==> src/rtl/psum_collector_pkg.sv <==
// psum_collector_pkg: shared FSM state type and default widths
// for the partial-sum collector and its de-skew stage.
package psum_collector_pkg;

  localparam int DEF_DATA_WIDTH         = 20;
  localparam int DEF_A_TILE_ROW_SIZE    = 16;
  localparam int DEF_W_TILE_COLUMN_SIZE = 2;
  localparam int DEF_ACC_WIDTH          = 48;
  localparam int TILE_CNT_W             = 8;

  typedef enum logic [1:0] {
    ST_IDLE  = 2'd0,
    ST_ACCUM = 2'd1,
    ST_LAST  = 2'd2
  } psum_state_e;

endpackage

==> src/rtl/psum_deskew.sv <==
// psum_deskew: realigns a skewed PE-array output row.
// Ports: clk, rst (sync, high), in_valid/in_sum (column j
// arrives j cycles late), out_valid/out_sum (all aligned).
module psum_deskew #(
  parameter int width   = 40,
  parameter int columns = 2
) (
  input  logic                     clk,
  input  logic                     rst,
  input  logic                     in_valid,
  input  logic [width*columns-1:0] in_sum,
  output logic                     out_valid,
  output logic [width*columns-1:0] out_sum
);

  generate
    if (columns == 1) begin : g_vnone
      assign out_valid = in_valid;
    end else begin : g_vpipe
      logic [columns-2:0] vp;
      always_ff @(posedge clk) begin
        if (rst) begin
          vp <= '0;
        end else begin
          vp[0] <= in_valid;
          for (int k = 1; k < columns - 1; k++)
            vp[k] <= vp[k-1];
        end
      end
      assign out_valid = vp[columns-2];
    end

    // Column j waits columns-1-j cycles; the last column
    // arrives aligned and passes straight through.
    for (genvar j = 0; j < columns; j++) begin : g_col
      localparam int D = columns - 1 - j;
      if (D == 0) begin : g_pass
        assign out_sum[j*width +: width] =
          in_sum[j*width +: width];
      end else begin : g_dly
        logic [width-1:0] pipe [D];
        always_ff @(posedge clk) begin
          if (rst) begin
            for (int k = 0; k < D; k++)
              pipe[k] <= '0;
          end else begin
            pipe[0] <= in_sum[j*width +: width];
            for (int k = 1; k < D; k++)
              pipe[k] <= pipe[k-1];
          end
        end
        assign out_sum[j*width +: width] = pipe[D-1];
      end
    end
  endgenerate

endmodule

==> src/rtl/psum_collector.sv <==
// psum_collector: accumulates skewed PE partial sums over
// num_tiles passes and emits one finished row per valid row.
// Ports: clk, rst (sync, high), start, num_tiles, in_valid,
// in_sum -> busy, out_valid, out_data, done, err (sticky).
// Define PSUM_SAT_EN to saturate each output column to the
// signed 2*data_width range instead of wrapping.
module psum_collector
  import psum_collector_pkg::*;
#(
  parameter int data_width         = DEF_DATA_WIDTH,
  parameter int a_tile_row_size    = DEF_A_TILE_ROW_SIZE,
  parameter int w_tile_column_size = DEF_W_TILE_COLUMN_SIZE,
  parameter int acc_width          = DEF_ACC_WIDTH
) (
  input  logic                  clk,
  input  logic                  rst,
  input  logic                  start,
  input  logic [7:0]            num_tiles,
  input  logic                  in_valid,
  input  logic [2*data_width*w_tile_column_size-1:0] in_sum,
  output logic                  busy,
  output logic                  out_valid,
  output logic [2*data_width*w_tile_column_size-1:0] out_data,
  output logic                  done,
  output logic                  err
);

  localparam int PW = 2 * data_width;
  localparam int C  = w_tile_column_size;
  localparam int R  = a_tile_row_size;
  localparam int RW = (R > 1) ? $clog2(R) : 1;

  psum_state_e           state;
  logic                  idle;
  logic                  accept;
  logic                  dv;
  logic [PW*C-1:0]       ds;
  logic [RW-1:0]         row_cnt;
  logic [TILE_CNT_W-1:0] tile_cnt;
  logic [TILE_CNT_W-1:0] last_tile;
  logic                  row_end;
  logic                  out_last;
  logic [PW*C-1:0]       row_res;

  assign idle    = (state == ST_IDLE);
  assign busy    = !idle;
  assign accept  = start && idle;
  assign row_end = dv && (row_cnt == RW'(R - 1));

  // Rows offered while idle never enter the skew pipe.
  psum_deskew #(
    .width   (PW),
    .columns (C)
  ) u_deskew (
    .clk       (clk),
    .rst       (rst),
    .in_valid  (in_valid && !idle),
    .in_sum    (in_sum),
    .out_valid (dv),
    .out_sum   (ds)
  );

  generate
    for (genvar j = 0; j < C; j++) begin : g_col
      logic signed [acc_width-1:0] acc [R];
      logic signed [acc_width-1:0] sx;
      logic signed [acc_width-1:0] base;
      logic signed [acc_width-1:0] total;
      logic [PW-1:0]               res;

      assign sx    = acc_width'(signed'(ds[j*PW +: PW]));
      // Pass 0 starts from zero, so the same sum
      // both overwrites and accumulates.
      assign base  = (tile_cnt == '0) ? '0 : acc[row_cnt];
      assign total = base + sx;

      always_ff @(posedge clk) begin
        if (dv && state == ST_ACCUM)
          acc[row_cnt] <= total;
      end

`ifdef PSUM_SAT_EN
      logic [acc_width-PW:0] hi;
      assign hi = total[acc_width-1:PW-1];
      always_comb begin
        res = total[PW-1:0];
        if (!(&hi || ~|hi))
          res = total[acc_width-1]
              ? {1'b1, {(PW-1){1'b0}}}
              : {1'b0, {(PW-1){1'b1}}};
      end
`else
      assign res = total[PW-1:0];
`endif

      assign row_res[j*PW +: PW] = res;
    end
  endgenerate

  always_ff @(posedge clk) begin
    if (rst) begin
      state     <= ST_IDLE;
      row_cnt   <= '0;
      tile_cnt  <= '0;
      last_tile <= '0;
      out_valid <= 1'b0;
      out_last  <= 1'b0;
      out_data  <= '0;
      done      <= 1'b0;
      err       <= 1'b0;
    end else begin
      done      <= 1'b0;
      out_valid <= 1'b0;
      out_last  <= 1'b0;

      if (accept) begin
        err       <= 1'b0;
        row_cnt   <= '0;
        tile_cnt  <= '0;
        last_tile <= (num_tiles == 8'd0)
                   ? 8'd0 : num_tiles - 8'd1;
        state     <= (num_tiles > 8'd1)
                   ? ST_ACCUM : ST_LAST;
      end else if (in_valid && idle) begin
        err <= 1'b1;
      end

      if (dv && !idle) begin
        row_cnt <= row_end ? '0 : row_cnt + RW'(1);
        if (row_end)
          tile_cnt <= tile_cnt + 8'd1;
        if (state == ST_ACCUM && row_end &&
            tile_cnt + 8'd1 == last_tile)
          state <= ST_LAST;
        if (state == ST_LAST) begin
          out_valid <= 1'b1;
          out_data  <= row_res;
          out_last  <= row_end;
        end
      end

      // Final row left last cycle: finish the job.
      if (out_valid && out_last) begin
        state <= ST_IDLE;
        done  <= 1'b1;
      end
    end
  end

endmodule

==> config.mk <==
export PLATFORM = ihp-sg13g2
export DESIGN_NAME = psum_collector
export DESIGN_NICKNAME = d
export VERILOG_FILES = /design/src/rtl/psum_collector_pkg.sv /design/src/rtl/psum_deskew.sv /design/src/rtl/psum_collector.sv
export SDC_FILE = /design/constraint.sdc
export NUM_CORES = 1
export LEC_CHECK = 0
export BUFFER_PORTS_ARGS = -buffer_cell sg13g2_buf_2
export CAP_MARGIN = 10
export CORE_MARGIN = 24
export CORE_UTILIZATION = 35
export DETAILED_ROUTE_END_ITERATION = 8
export PLACE_DENSITY = 0.51
export SETUP_SLACK_MARGIN = 0.2
export SYNTH_ARGS = -nofsm -noshare
export SYNTH_HDL_FRONTEND = slang
export SYNTH_HIERARCHICAL = 1
export SYNTH_SLANG_ARGS = --single-unit
==> constraint.sdc <==
create_clock -name clk -period 6.78 [get_ports clk]
set_input_delay 1.017 -clock clk [delete_from_list [all_inputs] [get_ports clk]]
set_output_delay 1.017 -clock clk [all_outputs]
set_load 0.005 [all_outputs]
# [Yosys cells after proc, flatten, opt, wreduce, memory -nomap -nowiden]
# Memory sizes are Yosys's and may differ from the RTL's. A register that Yosys moved wholly into a read port is not among the register bits.
# Index checks and enable logic that the tools add are counted.
[word_totals] reg_bits=107 ram_bits=1576 in_bits=92 out_inout_bits=84 n_memories=3
[classes] addsub=5 order_cmp=1 eq_ne=4 muxes=26 bitwise_logic=2 n_reduce_logical=20
[mem_list] name="g_col[0].acc" depth=16 word_bits=48 read_ports=1 rd_ports_with_merged_regs=1 wr=1 line="psum_collector.sv:65" text="logic signed [acc_width-1:0] acc [R];"
[mem_list] name="g_col[1].acc" depth=16 word_bits=48 read_ports=1 rd_ports_with_merged_regs=1 wr=1 line="psum_collector.sv:65"
[mem_list] name="u_deskew.g_col[0].g_dly.pipe" depth=1 word_bits=40 read_ports=1 rd_ports_with_merged_regs=0 wr=1 line="psum_deskew.sv:41" text="logic [width-1:0] pipe [D];"
[op_table] cell="48-bit by 40-bit adder with 48-bit output" count=2
[op_table] cell="48-bit two-way mux" count=2
[op_table] cell="40-bit two-way mux" count=1
[op_table] cell="40-bit OR reduction" count=1
[op_table] cell="8-bit two-way mux" count=4
[op_table] cell="4-bit two-way mux" count=7
[op_table] cell="8-bit zero test" count=2
[op_table] cell="1-bit logical AND" count=9
[op_table] cell="8-bit by 1-bit adder with 8-bit output (second input constant)" count=1
[op_table] cell="8-bit equality test" count=1
[op_table] cell="8-bit by 1-bit > comparator with 1-bit output (second input constant)" count=1
[op_table] cell="1-bit two-way mux" count=8
[op_table] cell="2-bit two-way mux" count=4
[op_table] cell="8-bit by 1-bit subtractor with 8-bit output (second input constant)" count=1
[op_table] cell="2-bit OR reduction" count=3
[op_table] cell="4-bit by 1-bit adder with 4-bit output (second input constant)" count=1
[op_table] cell="4-bit equality test (second input constant)" count=1
[op_table] cell="3-bit OR reduction" count=1
[op_table] cell="2-bit by 1-bit equality test with 1-bit output (second input constant)" count=1
[op_table] cell="2-bit equality test (second input constant)" count=1
[op_table] cell="2-bit zero test" count=1
[op_table] cell="1-bit inverter" count=2
[op_table] cell="2-bit AND reduction" count=1
[op_table] cell="2-bit nonzero test" count=1
[op_table] cell="1-bit zero test" count=1

# [Depth between registers and ports, before layout]
# Gate-level depths: netlist of run 1.
[logic_depth] ltp_word=6 ltp_mapped=28 depth_no_buf=18

# [Cells and area by module]
# The synthesis of run 1 kept the hierarchy.
[modules_own_cells] module="psum_collector" n_inst=1 cells_each=6296 area_each_um2=122487.4 seq_area_each_um2=68094.4
[modules_own_cells] module="psum_deskew" n_inst=1 cells_each=128 area_each_um2=3050.0 seq_area_each_um2=2008.5

# [Worst setup path before layout of run 1]
# No wires, ideal clock.
[synth_path] kind="reg2reg" start="register (tool-made name)" end="memory g_col[0].acc[10][39] in the netlist's numbering" setup_ns=0.124 t_arrival_ns=3.495 required_time_ns=6.656 path_slack_ns=3.161 path_stages_with_launch=25 period_less_slack_ns=3.619 cell_sequence="dfrbpq_1 > buf_16 > buf_16 > buf_4 > buf_8 > buf_8 > buf_4 > buf_8 > buf_4 > buf_4 > buf_4 > buf_4 > buf_4 > buf_4 > mux4_1 > mux4_1 > buf_1 > and2_1 > a221oi_1 > a22oi_1 > o21ai_1 > xnor2_1 > buf_4 > buf_8 > o21ai_1"
[synth_lines] item="end: declaration" line="psum_collector.sv:65"

==> summary.txt, run 1 <==
Routing
  – Routed wire per std cell: 32.5 um
  – Wire length reported by the detailed router: 269,000 um
  – Number of DRC violations after detailed-routing iteration 0: 1,786
  – Post-detailed-route count of antenna-violating nets: 0
  – Per-cell via count in the routed design: a little under 6
  – DRC violation count after routing: 0
  – Number of vias after detailed routing: 48,800
  – Drt first pass iters: 5

GRT
  – Initial antenna violation count: 1
  – Wire length of the first global-routing pass: between 300,000 and 400,000 um
  – Sum of overflow across all layers after global routing: 0
  – Vias in the first global route: approximately 50,000
  – Maximum number of pins on one net before global-route repair: 17
  – Combined global-route utilization of all metal layers: 0.0810

Placement
  – GPL Wtd Cong: 0.470
  – Area of placed instances: 136,000 sq um
  – Placed instance count: approximately 8,000
  – Final HPWL DP: 208,000 um
  – Post-placement setup slack: 1.10 ns
  – I/O Buffers: 175

Timing
  – Final hold vios: 0
  – Final clock period utilization by the worst path: 0.816
  – Max-slew violations: 0
  – RSZ-0062 raised after global routing: no
  – Total Neg Setup Slack: 0 ns
  – Highest attainable clock frequency: around 0.18 GHz
  – Fin worst setup slack: 1.25 ns
  – Number of max-fanout violations in the final report: 2
  – Number of setup violations in the final report: 0
  – Normalized max-slew margin: 0.608
  – Fin Hold WS: 0.278 ns
  – Fin crit period: approximately 5.5 ns
  – Actual transition at the worst max-transition pin: 0.983 ns
  – Setup clock skew after layout: 0.0123 ns

Clock network
  – CTS sink count: 1,431
  – Worst-skew pair later-pin latency: 0.45 ns
  – Clock tree root driver cell: buf_16
  – Number of cells upsized or downsized after cts: 0
  – Cts hold-fix bufs: 0
  – Clock-pin slew reported for the worst setup and hold paths after clock tree synthesis: ~0.030 ns
  – Clock tree from TritonCTS: done
  – TritonCTS buffer count: 228
  – Bufs on Longest Clock Path: 4
  – CTS H-tree depth: 5
  – Post-CTS setup buffers: 0

Synthesis
  – Total of flip-flops plus latches after synthesis: 1,431
  – Yosys synthesis warning count: 4
  – Count of distinct cell types in the synthesized netlist: 39
  – Part of the Yosys area used for sequential elements: 0.558
  – Average cell area after synthesis: 19.5 sq um
  – Instance count of the mapped netlist: about 6,400
  – Main flop type after synthesis: dfrbpq_1
  – Cell area after technology mapping: between 100,000 and 150,000 sq um

Worst setup path
  – Category of the most critical setup path: reg2reg
  – Kind of start point of the critical path: flop
  – Arrival time at the worst endpoint: 5.85 ns
  – Critical Path Sink Type: flop
  – Data required, critical path: 7.10 ns
  – Largest fanout of any net on the critical path: 8

Run status
  – Result of the run: finished with violations
  – Failing checks: max-fanout violations

Worst hold path
  – Min-delay worst type: reg2reg
  – Startpoint of the most critical hold path: g_col[1].acc[4][23]

Layout
  – Layout cell share with drive strength beyond 1: 0.0586
  – Post-route non-filler standard cell count: ~8,300
  – Most frequent cells in the layout: dfrbpq_1 (1,431), tiehi (1,431), nand2_1 (1,377)
  – Total number of nets in the final design: 8,355
  – Final non-filler cell area: 147,000 sq um
  – Fill cell count: 21,200
  – Relative area change from synthesis to final layout: 17.2%

Floorplan
  – Effective utilization at floorplan: 0.353
  – Area enclosed by the die boundary: 418,000 sq um
  – Number of tapcells: 0
  – Vertical extent of the die: 647 um
  – Top Ports: 176
  – Placeable core area: about 360,000 sq um
  – Horiz. Die Dim: between 600 and 700 um
  – Placement row count: around 160

Power and ir drop
  – Worst vdd rail ir drop: 6.74 mV
  – Leak: 13,900 nW
  – Power density normalized to cell area: 134 nW/um^2

Job
  – Max capacitance violation total: 0
-- Yosys cell counts (11+ instances only) --
cell,count,share of area
nor2_1,242,0.014
a221oi_1,28,0.0032
a22oi_1,24,0.0021
nand2b_1,17,0.0012
mux4_1,374,0.11
mux2_1,95,0.014
xnor2_1,128,0.015
buf_2,47,0.0034
buf_16,11,0.0040
buf_1,633,0.037
o21ai_1,1361,0.098
a21oi_1,138,0.010
nor4_1,14,0.0012
nor2b_2,40,0.0040
buf_4,54,0.0062
xor2_1,40,0.0046
or3_1,11,0.0011
a21o_1,29,0.0029
or2_1,25,0.0018
and2_1,76,0.0055
dfrbpq_1,1431,0.56
nand2_1,1377,0.080
nand3_1,38,0.0027
inv_1,58,0.0025
buf_8,28,0.0053
nor2b_1,15,0.0011
nor3_1,41,0.0030
-- final timing paths --
kind,depth (start not counted),end,slack (ns)
setup / recovery,26,g_col[0].acc[10][39],1.25
hold / removal,2,g_col[1].acc[4][23],0.28
setup reg to reg,26,g_col[0].acc[10][39],1.25
hold reg to reg,2,g_col[1].acc[4][23],0.28
-- routing by layer --
layer	routed length [um]	global-route usage	part of all wire	vias up
Metal5	3	0	0.000011	-
Metal4	2320	0.0000881	0.0086	2
Metal3	131000	0.145	0.49	374
Metal2	136000	0.181	0.51	22700
Metal1	-	-	-	25800
-- per-stage QoR --
step | power [mW] | utilization
after detailed placement | 12.0 | 0.383
after CTS | 19.8 | 0.414
after floorplan | 11.8 | -
after global routing | 20.2 | 0.414
after global placement | 12.0 | 0.383
final | 19.8 | 0.414
-- cell families after synthesis --
| logic type | Yosys count | share of synthesized area |
|---|---|---|
| DFF | 1431 | 0.558 |
| xor gates and xnor gates | 168 | 0.0194 |
| AOI/OAI and AO/OA | 1586 | 0.117 |
| other | 2 | 0.000116 |
| muxes | 470 | 0.127 |
| buffers and inverters | 833 | 0.0581 |
| and+or+nand+nor | 1934 | 0.119 |
-- registers in the layout, summed over array words and instances, names as in the netlist, named ones only --
name and cells:
out_last 1, last_tile 8, err 1, out_valid 1, out_data 80, g_col.acc 1280, done 1, u_deskew/out_valid 1
state 2, row_cnt 4, tile_cnt 8, u_deskew/g_col.g_dly.pipe 40
-- critical path, cell delays in order, from the launching register on --
cell and delay, ns:
dfrbpq_1 0.42, buf_1 0.17, buf_2 0.15, buf_1 0.26, buf_1 0.30, buf_1 0.27
buf_1 0.27, mux4_1 0.16, mux4_1 0.18, and2_1 0.17, or2_1 0.10, o21ai_1 0.05
and2_1 0.11, or3_1 0.16, nor4_2 0.26, a221oi_1 0.28, o21ai_1 0.36, o21ai_1 0.18
o21ai_1 0.29, a21o_1 0.20, nor2b_1 0.13, nor3_1 0.06, o21ai_1 0.12, xnor2_1 0.21
buf_1 0.20, buf_1 0.20, o21ai_1 0.11
-- power by group --
group	internal (mW)	switching (mW)
Sequential	11.1	0.0655
Clock	5.17	2.69
Combinational	0.310	0.401
Total	16.6	3.16
-- final cells by class --
| class | instances | area (sq um) | share of cell area |
|---|---|---|---|
| tie | 1431 | 10400 | 0.0706 |
| antenna | 1 | 5.44 | 0.0000370 |
| timing repair buffer | 953 | 7260 | 0.0493 |
| inverter | 60 | 330 | 0.00224 |
| sequential | 1431 | 70100 | 0.476 |
| clock buffer | 241 | 10900 | 0.0743 |
| clock inverter | 1 | 5.44 | 0.0000370 |
| multi-input combinational | 4158 | 48100 | 0.327 |
No activity file was read; power rests on OpenSTA's default activity.
==> run 2, diff against run 1 <==
--- a/config.mk
+++ b/config.mk
@@ -10,7 +10,7 @@
 export CORE_MARGIN = 24
 export CORE_UTILIZATION = 35
 export DETAILED_ROUTE_END_ITERATION = 8
-export PLACE_DENSITY = 0.51
+export PLACE_DENSITY = 0.53
 export SETUP_SLACK_MARGIN = 0.2
 export SYNTH_ARGS = -nofsm -noshare
 export SYNTH_HDL_FRONTEND = slang
==> constraint.sdc (replaced) <==
create_clock -name clk -period 4.7 [get_ports clk]
set_input_delay 0.705 -clock clk [delete_from_list [all_inputs] [get_ports clk]]
set_output_delay 0.705 -clock clk [all_outputs]
set_load 0.005 [all_outputs]
==> summary.txt, run 2 (same netlist as run 1, synthesis figures left out) <==
Run status
  – Result of the run: finished with violations
  – Failing checks: max-fanout violations

Floorplan
  – Number of tapcells: 0 (unchanged)
  – Area enclosed by the die boundary: 418,000 sq um (unchanged)
  – Top Ports: 176 (unchanged)
  – Placeable core area: 355,000 sq um (unchanged)
  – Effective utilization at floorplan: 0.353 (unchanged)
  – Horiz. Die Dim: 647 um (unchanged)
  – Vertical extent of the die: 647 um (unchanged)
  – Placement row count: 157 (unchanged)

Clock network
  – TritonCTS buffer count: 228 (unchanged)
  – Cts hold-fix bufs: 0 (unchanged)
  – CTS sink count: 1,431 (unchanged)
  – Bufs on Longest Clock Path: 4 (unchanged)
  – Clock-pin slew reported for the worst setup and hold paths after clock tree synthesis: 0.02 ns (about the same)
  – Clock tree from TritonCTS: done
  – CTS H-tree depth: 5 (unchanged)
  – Worst-skew pair later-pin latency: 0.45 ns (about the same)
  – Clock tree root driver cell: buf_16

Worst setup path
  – Count of buffer and inverter cells on the critical path: 6 (-2)
  – Largest fanout of any net on the critical path: 8 (unchanged)
  – Critical path depth in cells: 22 (-15%)
  – Data required, critical path: 5.02 ns (-2.08 ns)
  – Cell Chain, Critical Path: buf_4 -> buf_2 -> buf_4 -> buf_1 -> mux4_1 -> mux4_1 -> and2_1 -> xnor2_1 -> or2_1 -> nor4_2 -> buf_1 -> a221oi_1 -> or4_1 -> o21ai_1 -> a21o_1 -> a21oi_1 -> a21o_1 -> o21ai_1 -> xor2_1 -> buf_1 -> o21ai_1 -> and2_1
  – Arrival time at the worst endpoint: 4.51 ns (-1.34 ns)
  – Kind of start point of the critical path: flop
  – Family with the most delay on the worst path: buffers and inverters
  – CP max stage cell: or4_1
  – Register-to-Register Path Depth: 22 (-15%)
  – Category of the most critical setup path: reg2reg
  – Biggest cell delay along the critical path: 0.33 ns (-0.09 ns)
  – Critical Path Sink Type: flop

Placement
  – I/O Buffers: 175 (unchanged)
  – GPL Wtd Cong: 0.470 (about the same)
  – Area of placed instances: 137,000 sq um (+0.48%)
  – Final HPWL DP: 204,000 um (-2.0%)

Timing
  – Normalized max-slew margin: 0.691 (+0.0833)
  – Number of max-fanout violations in the final report: 1 (-1)
  – Setup clock skew after layout: 0.0199 ns (+0.00764 ns)
  – Highest attainable clock frequency: 0.239 GHz (+32%)
  – RSZ-0062 raised after global routing: yes
  – Actual transition at the worst max-transition pin: 0.774 ns (-0.209 ns)
  – Max-slew violations: 0 (unchanged)
  – Total Neg Setup Slack: 0 ns (unchanged)
  – Fin crit period: 4.18 ns (-1.35 ns)
  – Number of setup violations in the final report: 0 (unchanged)
  – Fin Hold WS: 0.277 ns (-0.000760 ns)
  – Final clock period utilization by the worst path: 0.890 (+0.0739)
  – Final hold vios: 0 (unchanged)

Power and ir drop
  – Proportion of power drawn by combinational gates: 0.036 (about the same)
  – Internal power of the cells: 24.0 mW (+44%)
  – Total power: 28.5 mW (+44%)
  – Leak: 13,800 nW (-0.30%)
  – Switching Fraction: 0.159 (-0.00104)
  – Portion of total power attributed to the clock network: 0.397 (about the same)
  – P_sw: 4.52 mW (+43%)
  – Sequential power share: 0.566 (about the same)
  – Power density normalized to cell area: 192 nW/um^2 (+43%)
  – Worst vdd rail ir drop: 8.65 mV (+28%)

Layout
  – Register name with the most flops: g_col.acc
  – Largest registers: g_col.acc (1280), out_data (80), u_deskew/g_col.g_dly.pipe (40)
  – Total number of nets in the final design: 8,440 (+1.0%)
  – Flip-flop count of the largest register, all copies and words added: 1,280 (unchanged)
  – Relative area change from synthesis to final layout: 18.0%
  – Layout cell share with drive strength beyond 1: 0.0679 (+0.00933)
  – Final non-filler cell area: 148,000 sq um (+0.69%)
  – Most frequent cells in the layout: dfrbpq_1 (1,431), tiehi (1,431), nand2_1 (1,376)

GRT
  – Wire length of the first global-routing pass: 389,000 um (-0.99%)
  – Initial antenna violation count: 0 (-1)
  – Maximum number of pins on one net before global-route repair: 17 (unchanged)
  – Combined global-route utilization of all metal layers: 0.0794 (-0.00156)
  – Vias in the first global route: 51,100 (+0.73%)
  – Sum of overflow across all layers after global routing: 0 (unchanged)

Routing
  – Drt first pass iters: 5 (unchanged)
  – Per-cell via count in the routed design: 5.85 (-0.82%)
  – Routed wire per std cell: 31.5 um (-3.1%)
  – Wire length reported by the detailed router: 263,000 um (-2.0%)
  – DRC violation count after routing: 0 (unchanged)
  – Number of DRC violations after detailed-routing iteration 0: 2,009 (+12%)
  – Post-detailed-route count of antenna-violating nets: 0 (unchanged)
  – Number of vias after detailed routing: 49,000 (+0.23%)

Job
  – Max capacitance violation total: 0 (unchanged)

Worst hold path
  – Min-delay worst type: reg2reg
  – Worst hold path depth: 2 (unchanged)
## run 2: layout make-up
cell class	count	area, sq um
diodes	3	16.3
clock buffers	241	10900
clock inverters	1	5.44
fillers	21100	207000
inverters	60	332
multi-input cells	4158	48100
flip-flops and latches	1431	70100
tie cells	1431	10400
repair buffers	1038	8260
## run 2: final timing paths
| check | from | endpoint | slack, ns |
|---|---|---|---|
| min | g_col[1].acc[8][34] | g_col[1].acc[8][34] | 0.28 |
| min reg2reg | g_col[1].acc[8][34] | g_col[1].acc[8][34] | 0.28 |
| max reg2reg | flop | out_data[30] | 0.52 |
| max | flop | out_data[30] | 0.52 |
## run 2: what timing repair did
item | 4_1_cts | 5_1_grt
endpoints found under the setup margin | 75 | 176
endpoints found under the hold margin | 0 | 0
gates resized for setup | 3 | 20
pin swaps | 6 | 14
setup buffers | 10 | 20
## run 2: per-stage QoR
stage | cells | setup slack, ns | utilization
after floorplan | 7853 | 1.08 | -
after global placement | 8088 | 0.0256 | 0.385
after detailed placement | 8088 | 0.00237 | 0.385
final | 8363 | 0.518 | 0.417
after global routing | 8360 | 0.175 | 0.417
after CTS | 8340 | 0.254 | 0.416
## run 2: worst min-delay path: cells and delay by family (launching register included)
| kind | cells | cell delay (ns) |
|---|---|---|
| AOI/OAI and AO/OA | 1 | 0.04 |
| and+or+nand+nor | 1 | 0.03 |
| DFF | 1 | 0.17 |
## run 2: per-layer routing
| metal | routed length (um) | global-route usage |
|---|---|---|
| Metal2 | 134000 | 0.179 |
| Metal5 | 0 | 0 |
| Metal3 | 127000 | 0.141 |
| Metal4 | 3190 | 0.000392 |
## run 2: power by group through the flow
stage / clock [mW] / sequential (mW) / combinational [mW]
detailed placement: 0 / 16.3 / 1.02
global route: 11.9 / 16.1 / 1.15
CTS: 11.4 / 16.1 / 1.03
finish: 11.3 / 16.1 / 1.04
floorplan: 0 / 16.2 / 0.814
global placement: 0 / 16.2 / 1.01
==> run 3, diff against run 2 <==
--- a/config.mk
+++ b/config.mk
@@ -8,9 +8,9 @@
 export BUFFER_PORTS_ARGS = -buffer_cell sg13g2_buf_2
 export CAP_MARGIN = 10
 export CORE_MARGIN = 24
-export CORE_UTILIZATION = 35
+export CORE_UTILIZATION = 30
 export DETAILED_ROUTE_END_ITERATION = 8
-export PLACE_DENSITY = 0.53
+export PLACE_DENSITY = 0.47
 export SETUP_SLACK_MARGIN = 0.2
 export SYNTH_ARGS = -nofsm -noshare
 export SYNTH_HDL_FRONTEND = slang
==> constraint.sdc (replaced) <==
create_clock -name clk -period 3.4 [get_ports clk]
set_input_delay 0.51 -clock clk [delete_from_list [all_inputs] [get_ports clk]]
set_output_delay 0.51 -clock clk [all_outputs]
set_load 0.005 [all_outputs]
==> summary.txt, run 3 (same netlist as run 1, synthesis figures left out) <==
Run status
  – Result of the run: finished with violations
  – Failing checks: max-fanout violations, negative setup slack

Timing
  – Normalized max-slew margin: 0.701 (+0.00955)
  – Final clock period utilization by the worst path: 1.17 (+0.276)
  – Number of setup violations in the final report: 524 (+524)
  – RSZ-0062 raised after global routing: yes
  – Fin worst setup slack: -0.564 ns (-1.08 ns)
  – Actual transition at the worst max-transition pin: 0.750 ns (-0.0240 ns)
  – Final hold vios: 0 (unchanged)
  – Number of max-fanout violations in the final report: 1 (unchanged)
  – Max-slew violations: 0 (unchanged)
  – Highest attainable clock frequency: 0.252 GHz (+5.5%)
  – Setup clock skew after layout: 0.0210 ns (+0.00108 ns)
  – Fin crit period: 3.96 ns (-0.219 ns)

Clock network
  – CTS sink count: 1,431 (unchanged)
  – CTS H-tree depth: 5 (unchanged)
  – Cts hold-fix bufs: 0 (unchanged)
  – Clock tree root driver cell: buf_16
  – Clock tree from TritonCTS: done
  – Clock-pin slew reported for the worst setup and hold paths after clock tree synthesis: 0.02 ns (about the same)
  – TritonCTS buffer count: 229 (+0.44%)
  – Worst-skew pair later-pin latency: 0.46 ns (about the same)
  – Bufs on Longest Clock Path: 4 (unchanged)

Floorplan
  – Horiz. Die Dim: 695 um (+7.4%)
  – Vertical extent of the die: 695 um (+7.4%)
  – Effective utilization at floorplan: 0.302 (-0.0513)
  – Area enclosed by the die boundary: 483,000 sq um (+15%)
  – Placement row count: 170 (+8.3%)
  – Placeable core area: 415,000 sq um (+17%)
  – Number of tapcells: 0 (unchanged)
  – Top Ports: 176 (unchanged)

Worst setup path
  – Biggest cell delay along the critical path: 0.39 ns (+0.06 ns)
  – Largest fanout of any net on the critical path: 8 (unchanged)
  – Count of buffer and inverter cells on the critical path: 12 (+6)
  – Most frequent cell on the critical path: o21ai_1
  – Arrival time at the worst endpoint: 4.27 ns (-0.24 ns)
  – Family with the most delay on the worst path: compound AO/OA/AOI/OAI gates
  – Kind of start point of the critical path: flop
  – Category of the most critical setup path: reg2reg
  – CP max stage cell: a221oi_1
  – Data required, critical path: 3.71 ns (-1.31 ns)
  – Critical Path Sink Type: flop

Power and ir drop
  – Power density normalized to cell area: 250 nW/um^2 (+30%)
  – Total power: 39.9 mW (+40%)
  – Worst vdd rail ir drop: 7.16 mV (-17%)
  – Leak: 17,100 nW (+23%)

Routing
  – Post-detailed-route count of antenna-violating nets: 0 (unchanged)
  – Wire length reported by the detailed router: 288,000 um (+9.5%)
  – Number of vias after detailed routing: 51,300 (+4.8%)
  – Drt first pass iters: 4 (-1)
  – DRC violation count after routing: 0 (unchanged)
  – Number of DRC violations after detailed-routing iteration 0: 1,786 (-11%)
  – Routed wire per std cell: 31.8 um (+0.97%)
  – Per-cell via count in the routed design: 5.66 (-3.3%)

Placement
  – I/O Buffers: 175 (unchanged)
  – GPL Wtd Cong: 0.488 (+3.8%)
  – Placed instance count: 8,637 (+6.8%)
  – Area of placed instances: 144,000 sq um (+5.5%)
  – Post-placement setup slack: -1.20 ns (-1.21 ns)
  – Final HPWL DP: 223,000 um (+9.1%)

GRT
  – Initial antenna violation count: 0 (unchanged)
  – Sum of overflow across all layers after global routing: 0 (unchanged)
  – Wire length of the first global-routing pass: 420,000 um (+8.2%)
  – Maximum number of pins on one net before global-route repair: 17 (unchanged)
  – Combined global-route utilization of all metal layers: 0.0751 (-0.00428)
  – Vias in the first global route: 53,600 (+4.8%)

Layout
  – Most frequent standard cell in the layout excluding fill and tap cells: tiehi
  – Register name with the most flops: g_col.acc
  – Relative area change from synthesis to final layout: 27.0%
  – Final design utilization: 0.384 (-0.0332)
  – Most frequent cells in the layout: tiehi (1,431), dfrbpq_1 (1,428), nand2_1 (1,371)
  – Total number of nets in the final design: 9,146 (+8.4%)
  – Final non-filler cell area: 159,000 sq um (+7.6%)
  – Post-route non-filler standard cell count: 9,068 (+8.4%)
  – Flip-flop count of the largest register, all copies and words added: 1,280 (unchanged)
  – Layout cell share with drive strength beyond 1: 0.115 (+0.0469)
  – Largest registers: g_col.acc (1280), out_data (80), u_deskew/g_col.g_dly.pipe (40)

Worst hold path
  – Startpoint of the most critical hold path: in_sum[17]
  – Min-delay worst type: in2reg

Job
  – Max capacitance violation total: 0 (unchanged)
## run 3: cell types whose count changed in the layout (fill, tap and decap cells not counted), moves of 52 or more
cell / delta
buf_1: +308
buf_8: +189
buf_2: +100
buf_16: +58
buf_4: +52
## run 3: report_power, final
part / total [mW] / internal (mW) / switching, mW
registers: 22.3 / 22.2 / 0.113
logic: 1.83 / 0.917 / 0.913
clock network: 15.8 / 10.4 / 5.38
total: 39.9 / 33.5 / 6.40
## run 3: what timing repair did
item / 4_1_cts / 5_1_grt
hold endpoints to repair: 0 / 0
pin swaps: 133 / 100
setup endpoints to repair: 755 / 944
setup buffers: 103 / 83
resized for setup: 169 / 161
cloned: 0 / 0
## run 3: layer usage
metal / track usage / wire, um / up-vias
Metal3: 0.135 / 139000 / 417
Metal5: 0 / 10 / -
Metal4: 0.000363 / 2580 / 4
Metal2: 0.168 / 146000 / 23400
Metal1: - / - / 27500
## run 3: area by class of cell
cell class              count  area (sq um)
tie cells                1431         10400
diodes                      2          10.9
repair buffers           1743         19200
inverters                  60           332
fillers                 25600        256000
flip-flops and latches   1431         70100
clock buffers             243         11000
multi-input cells        4158         48500
## run 3: stage by stage
step           hold WS (ns)  setup TNS (ns)
2_1_floorplan         0.262               0
3_3_place_gp          0.270         -156.94
3_5_place_dp          0.275         -207.00
4_1_cts              0.0276         -122.25
5_1_grt              0.0251         -333.97
6_report              0.214         -126.64
## run 3: path summary, 6_finish.rpt
kind                                    endpoint  cells after the start  slack [ns]
max                         g_col[0].acc[12][39]                     29       -0.56
min          u_deskew/g_col[0].g_dly.pipe[0][17]                      2        0.21
max reg2reg                 g_col[0].acc[12][39]                     29       -0.56
min reg2reg                  g_col[0].acc[11][4]                      2        0.28
